<file path="src/rtl/fp_mul_seq_pkg.sv">
// -----------------------------------------------------------------------------
// fp_mul_seq_pkg
// Shared single-precision constants and the multiplier FSM state type.
// Imported by fp_mul_seq (top) and fp_mul_special (special-case classifier).
// -----------------------------------------------------------------------------
package fp_mul_seq_pkg;

  localparam int          FP_BIAS     = 127;
  localparam logic [7:0]  FP_EXP_ONES = 8'hFF;
  localparam logic [31:0] FP_QNAN     = 32'h7FC0_0000;
  localparam int          FP_MANT_W   = 23;

  typedef enum logic [1:0] {
    IDLE = 2'd0,
    MUL  = 2'd1,
    NORM = 2'd2,
    DONE = 2'd3
  } state_t;

endpackage : fp_mul_seq_pkg

</file>
<file path="src/rtl/fp_mul_special.sv">
// -----------------------------------------------------------------------------
// fp_mul_special
// Purely combinational classifier for operand pairs whose product does not
// need the shift-add datapath.
// Ports:
//   a, b          : fp32 operands
//   out           : special result (valid only when check_special = 1)
//   check_special : operands form a special case
// Priority: NaN or 0*inf -> quiet NaN, then infinity, then zero. Any operand
// with a zero exponent (zero or denormal) is treated as zero.
// -----------------------------------------------------------------------------
module fp_mul_special
  import fp_mul_seq_pkg::*;
(
  input  logic [31:0] a,
  input  logic [31:0] b,
  output logic [31:0] out,
  output logic        check_special
);

  logic [7:0]  exp_a, exp_b;
  logic [22:0] frac_a, frac_b;
  logic        nan_a, nan_b, inf_a, inf_b, zero_a, zero_b, sign_r;

  assign exp_a  = a[30:FP_MANT_W];
  assign exp_b  = b[30:FP_MANT_W];
  assign frac_a = a[FP_MANT_W-1:0];
  assign frac_b = b[FP_MANT_W-1:0];
  assign sign_r = a[31] ^ b[31];

  assign nan_a  = (exp_a == FP_EXP_ONES) && (frac_a != '0);
  assign nan_b  = (exp_b == FP_EXP_ONES) && (frac_b != '0);
  assign inf_a  = (exp_a == FP_EXP_ONES) && (frac_a == '0);
  assign inf_b  = (exp_b == FP_EXP_ONES) && (frac_b == '0);
  assign zero_a = (exp_a == 8'd0);
  assign zero_b = (exp_b == 8'd0);

  always_comb begin
    out           = 32'd0;
    check_special = 1'b1;
    if (nan_a || nan_b || (inf_a && zero_b) || (zero_a && inf_b)) begin
      out = FP_QNAN;
    end else if (inf_a || inf_b) begin
      out = {sign_r, FP_EXP_ONES, 23'd0};
    end else if (zero_a || zero_b) begin
      out = {sign_r, 31'd0};
    end else begin
      check_special = 1'b0;
    end
  end

endmodule : fp_mul_special

</file>
<file path="src/rtl/fp_mul_seq.sv">
// -----------------------------------------------------------------------------
// fp_mul_seq
// Sequential fp32 multiplier: 24-cycle shift-add mantissa multiply, one
// normalisation cycle, truncating rounding, denormals flushed to zero.
// Ports:
//   clk, rst_n          : clock, asynchronous active-low reset
//   in1, in2            : operands, sampled when in_valid && in_ready
//   in_valid / in_ready : operand handshake (ready only in IDLE)
//   out                 : registered product
//   out_valid/out_ready : result handshake (valid only in DONE)
// -----------------------------------------------------------------------------
module fp_mul_seq
  import fp_mul_seq_pkg::*;
#(
  parameter int DATA_WIDTH = 32
) (
  input  logic                  clk,
  input  logic                  rst_n,
  input  logic [DATA_WIDTH-1:0] in1,
  input  logic [DATA_WIDTH-1:0] in2,
  input  logic                  in_valid,
  output logic                  in_ready,
  output logic [DATA_WIDTH-1:0] out,
  output logic                  out_valid,
  input  logic                  out_ready
);

  localparam logic signed [9:0] BIAS_S    = 10'(FP_BIAS);
  localparam logic signed [9:0] BIAS_M1_S = 10'(FP_BIAS - 1);

  state_t                  state_q;
  logic                    sign_q;
  logic [7:0]              ea_q, eb_q;
  logic [23:0]             ma_q, mb_q;
  logic [47:0]             acc_q;
  logic [4:0]              cnt_q;
  logic [DATA_WIDTH-1:0]   out_q;

  logic [47:0]             partial_d;
  logic [47:0]             acc_d;
  logic signed [9:0]       exp_d;
  logic [22:0]             frac_d;
  logic [31:0]             norm_d;

  logic [31:0]             spec_out;
  logic                    spec_hit;

  fp_mul_special u_special (
    .a             (in1),
    .b             (in2),
    .out           (spec_out),
    .check_special (spec_hit)
  );

  // Shift-add step: multiplier bit cnt_q selects the multiplicand shifted
  // into place; the product builds up LSB first over 24 cycles.
  always_comb begin
    partial_d = 48'd0;
    if (mb_q[cnt_q]) begin
      partial_d = {24'd0, ma_q} << cnt_q;
    end
    acc_d = acc_q + partial_d;
  end

  // Normalisation: the product of two 1.x mantissas lies in [1,4), so at
  // most one position of adjustment; lower bits are truncated.
  always_comb begin
    if (acc_q[47]) begin
      frac_d = acc_q[46:24];
      exp_d  = $signed({2'b00, ea_q}) + $signed({2'b00, eb_q}) - BIAS_M1_S;
    end else begin
      frac_d = acc_q[45:23];
      exp_d  = $signed({2'b00, ea_q}) + $signed({2'b00, eb_q}) - BIAS_S;
    end
    if (exp_d >= 10'sd255) begin
      norm_d = {sign_q, FP_EXP_ONES, 23'd0};
    end else if (exp_d <= 10'sd0) begin
      norm_d = {sign_q, 31'd0};
    end else begin
      norm_d = {sign_q, exp_d[7:0], frac_d};
    end
  end

  always_ff @(posedge clk or negedge rst_n) begin
    if (!rst_n) begin
      state_q <= IDLE;
      sign_q  <= 1'b0;
      ea_q    <= 8'd0;
      eb_q    <= 8'd0;
      ma_q    <= 24'd0;
      mb_q    <= 24'd0;
      acc_q   <= 48'd0;
      cnt_q   <= 5'd0;
      out_q   <= '0;
    end else begin
      case (state_q)
        IDLE: begin
          if (in_valid) begin
            sign_q <= in1[31] ^ in2[31];
            ea_q   <= in1[30:FP_MANT_W];
            eb_q   <= in2[30:FP_MANT_W];
            ma_q   <= {1'b1, in1[FP_MANT_W-1:0]};
            mb_q   <= {1'b1, in2[FP_MANT_W-1:0]};
            acc_q  <= 48'd0;
            cnt_q  <= 5'd0;
            if (spec_hit) begin
              out_q   <= spec_out;
              state_q <= DONE;
            end else begin
              state_q <= MUL;
            end
          end
        end
        MUL: begin
          acc_q <= acc_d;
          cnt_q <= cnt_q + 5'd1;
          if (cnt_q == 5'd23) begin
            state_q <= NORM;
          end
        end
        NORM: begin
          out_q   <= norm_d;
          state_q <= DONE;
        end
        DONE: begin
          if (out_ready) begin
            state_q <= IDLE;
          end
        end
        default: state_q <= IDLE;
      endcase
    end
  end

  // Handshake flags decode the state register only, so no input reaches
  // any output combinationally.
  assign in_ready  = (state_q == IDLE);
  assign out_valid = (state_q == DONE);
  assign out       = out_q;

endmodule : fp_mul_seq
</file>
<file path="config.mk">
export PLATFORM = ihp-sg13g2
export DESIGN_NAME = fp_mul_seq
export DESIGN_NICKNAME = d
export VERILOG_FILES = /design/src/rtl/fp_mul_seq_pkg.sv /design/src/rtl/fp_mul_special.sv /design/src/rtl/fp_mul_seq.sv
export SDC_FILE = /design/constraint.sdc
export NUM_CORES = 1
export LEC_CHECK = 0
export BUFFER_PORTS_ARGS = -buffer_cell sg13g2_buf_2
export CAP_MARGIN = 20
export CELL_PAD_IN_SITES_DETAIL_PLACEMENT = 0
export CELL_PAD_IN_SITES_GLOBAL_PLACEMENT = 1
export CORE_ASPECT_RATIO = 0.6
export CORE_UTILIZATION = 49
export CTS_CLUSTER_DIAMETER = 50
export DETAILED_ROUTE_END_ITERATION = 6
export PLACE_DENSITY = 0.87
export SYNTH_ARGS = -nofsm -noshare
export SYNTH_HDL_FRONTEND = slang
export SYNTH_HIERARCHICAL = 1
export SYNTH_SLANG_ARGS = --single-unit
</file>
<file path="constraint.sdc">
create_clock -name clk -period 4.37 [get_ports clk]
set_clock_uncertainty 0.05 [all_clocks]
set_input_delay 0.2185 -clock clk [delete_from_list [all_inputs] [get_ports clk]]
set_output_delay 0.2185 -clock clk [all_outputs]
set_load 0.01 [all_outputs]
</file>
==> flow_summary.json <==
{
  "cp_slowest_cell": "mux4_1",
  "yosysTopAreaCellShare": 0.311,
  "reg2reg_depth": 22,
  "h-tree-depth": 5,
  "post-synth-top-area-cell": "dfrbpq_1",
  "drive_gt1_frac": 0.109,
  "start_util": 0.504,
  "die_area_mm2": 0.0657,
  "nNetsFinal": 1824,
  "crit-reg2reg-launch": "cnt_q[1]$_DFFE_PN0P_",
  "port-buffer-count": 101,
  "ios": 102,
  "r2r_end": "acc_q[46]$_DFFE_PN0P_",
  "insertedDiodeCount": 0,
  "fin_area_mm2": 0.0261,
  "cp_top_family": "compound AO/OA/AOI/OAI gates",
  "period_needed_ns": 4.11,
  "core_mm2": 0.0472,
  "slew_viol_final": 0,
  "wl_metal2_um": 24400,
  "ys_seq_area_frac": 0.311,
  "ant_nets": 0,
  "cp-startpoint": "cnt_q[1]$_DFFE_PN0P_",
  "start_kind": "flop",
  "hpwlAfterDp_um": 42000,
  "synth.distinct_cells": 39,
  "wire_per_inst_um": 30.4,
  "outcome": "complete, but fails checks",
  "path_depth": 22,
  "syn_to_final_growth_pct": 9.73,
  "die_w_um": 319,
  "wl_metal3_um": 27400,
  "cts_buffer_depth": 3,
  "maxCapViolations": 0,
  "drt_iter0_drc": 669,
  "ir_drop_mv": 6.76,
  "grt_pass1_vias": 12462,
  "rsz0062_at_grt": "no",
  "leakagePower_nw": 1490,
  "numCtsBuffers": 49,
  "finalNonFillerCells": 1763,
  "dp.cells": 1695,
  "fin_crit_sh": 0.940,
  "core.rowCount": 44,
  "nWellTaps": 0,
  "critPathBufInv": 3,
  "wirelength_um": 53500,
  "routabilityCongestion": 0.516,
  "syn_inst": 1667,
  "first_pass_iters": 5,
  "synthTopCellsByArea": "dfrbpq_1 31%, mux2_1 10%, o21ai_1 7.5%",
  "hold_violations": 0,
  "critical_path_arrival_ns": 4.23,
  "antenna_found_initial": 0,
  "cts_root_buffer": "buf_16",
  "slew_headroom": 0.764,
  "tns_ns": 0,
  "crit_path_frequent_cell": "a221oi_1",
  "dr_wl_metal4_um": 1710,
  "worstMarginPinSlew_ns": 0.591,
  "synth-seq-cells": 151,
  "max_stage_delay_ns": 0.28,
  "syn_area_mm2": 0.0238,
  "track_usage": 0.107,
  "avgSynthCellArea_um2": 14.3,
  "fmax_ghz": 0.243,
  "cp_max_fo": 8,
  "ys.warnings.count": 4,
  "drc": 0,
  "r2r_slack_ns": 0.26,
  "overflow": 0,
  "ys.flop_type": "dfrbpq_1",
  "cp-endpoint": "acc_q[46]$_DFFE_PN0P_",
  "fanout_violations": 1,
  "clk_latency_ns": 0.31,
  "crit_chain": "buf_2 > buf_2 > buf_1 > mux2_1 > mux4_1 > mux2_2 > o21ai_1 > a21oi_1 > a221oi_1 > nor4_1 > nor4_2 > a22oi_1 > or2_1 > a221oi_1 > or3_1 > a221oi_1 > a221oi_1 > o21ai_1 > a221oi_1 > or3_1 > nand4_1 > nand3b_1",
  "power_density_mw_per_mm2": 390,
  "worst-setup-path-type": "reg2reg",
  "clk_pin_slew_worst_paths_ns": 0.02,
  "postPlaceCellArea_mm2": 0.0237,
  "tritoncts": "done",
  "avgViaCountPerCell": 6.91,
  "num_vias": 12176,
  "clock-sinks": 151,
  "hold_path.class": "in2reg",
  "violations": "max-fanout violations",
  "die_h_um": 206,
  "final_core_util": 0.553,
  "setup_viol": 0,
  "grt_pass1_wl_um": 83500,
  "grt_max_degree": 17,
  "nFillCells": 2574,
  "cp-end-kind": "flop",
  "cp.required_ns": 4.49,
  "power_w": 0.0102
}
## stage by stage
| step | setup WS [ns] | hold WS (ns) |
|---|---|---|
| floorplan | 1.04 | 0.213 |
| global placement | 0.360 | 0.220 |
| detailed placement | 0.312 | 0.226 |
| CTS | 0.266 | 0.0272 |
| global route | 0.0219 | 0.00862 |
| finish | 0.260 | 0.0792 |
## worst min path at each step
stage,start,end,slack [ns],cells past startpoint
6_report,in1[28],ea_q[5]$_DFFE_PN0P_,0.08,2
2_1_floorplan,sign_q$_DFFE_PN0P_,sign_q$_DFFE_PN0P_,0.21,2
3_5_place_dp,out[13]$_DFFE_PN0P_,out[13]$_DFFE_PN0P_,0.23,2
5_1_grt,in1[28],ea_q[5]$_DFFE_PN0P_,0.009,2
4_1_cts,in2[8],mb_q[8]$_DFFE_PN0P_,0.03,2
3_3_place_gp,out[20]$_DFFE_PN0P_,out[20]$_DFFE_PN0P_,0.22,2
## logic make-up (layout without fill, tap and decap cells)
| family | count (synthesis) | count (layout) | synth area share |
|---|---|---|---|
| other cells | 1 | 22 | 0.000305 |
| buf+inv | 309 | 384 | 0.109 |
| xor+xnor | 62 | 62 | 0.0378 |
| flops | 151 | 151 | 0.311 |
| mux | 165 | 165 | 0.154 |
| simple gates | 557 | 557 | 0.207 |
| compound gates | 422 | 422 | 0.181 |
## placed cells by master, fill, tap and decap left out, types with 41 or more instances in the layout
master    count
buf_16       49
nand2_1     179
xnor2_1      46
inv_1        76
o21ai_1     196
buf_2       115
nand3_1      41
mux2_1      131
nor2_1      114
a21oi_1      73
a22oi_1      75
dfrbpq_1    151
a21o_1       43
buf_1       140
## timing repair
action                     4_1_cts  5_1_grt
setup endpoints to repair        0        3
hold buffers                     0        0
gates resized for setup          0        6
setup buffers                    0       10
## synthesized netlist by cell type (29+ instances only)
| cell type | n |
|---|---|
| nor2_1 | 114 |
| xnor2_1 | 46 |
| and2_1 | 36 |
| a221oi_1 | 31 |
| nand2_1 | 179 |
| buf_2 | 38 |
| a21oi_1 | 74 |
| mux2_1 | 132 |
| nand3_1 | 41 |
| o21ai_1 | 196 |
| nor3_1 | 29 |
| buf_1 | 170 |
| a22oi_1 | 75 |
| inv_1 | 67 |
| dfrbpq_1 | 151 |
| a21o_1 | 43 |
| mux4_1 | 33 |
## layout make-up
type | count | area [um2] | share of cell area
clock buffers | 49 | 2220 | 0.0852
clock inverters | 9 | 49.0 | 0.00188
inverters | 70 | 390 | 0.0150
multi-input cells | 1206 | 13800 | 0.529
flip-flops and latches | 151 | 7400 | 0.283
tie cells | 22 | 160 | 0.00612
repair buffers | 256 | 2070 | 0.0795
## registers in the layout, summed over array words and instances (netlist names)
name and cells:
eb_q 8, ea_q 8, cnt_q 5, out 32
sign_q 1, acc_q 48, mb_q 23, state_q 2
ma_q 24
## power breakdown
group	total [W]	internal (W)	switching (W)
Combinational	0.00478	0.00205	0.00273
Sequential	0.00316	0.00268	0.000478
Clock	0.00224	0.00163	0.000609
Total	0.0102	0.00636	0.00382
## metal layers
| metal | track usage | part of all wire | vias to the layer above |
|---|---|---|---|
| Metal1 | - | - | 6093 |
| Metal2 | 0.230 | 0.46 | 5734 |
| Metal3 | 0.197 | 0.51 | 337 |
| Metal4 | 0.00119 | 0.032 | 12 |
| Metal5 | 0.000417 | 0.0014 | - |
Note: power is estimated with default switching activity, not from simulation.
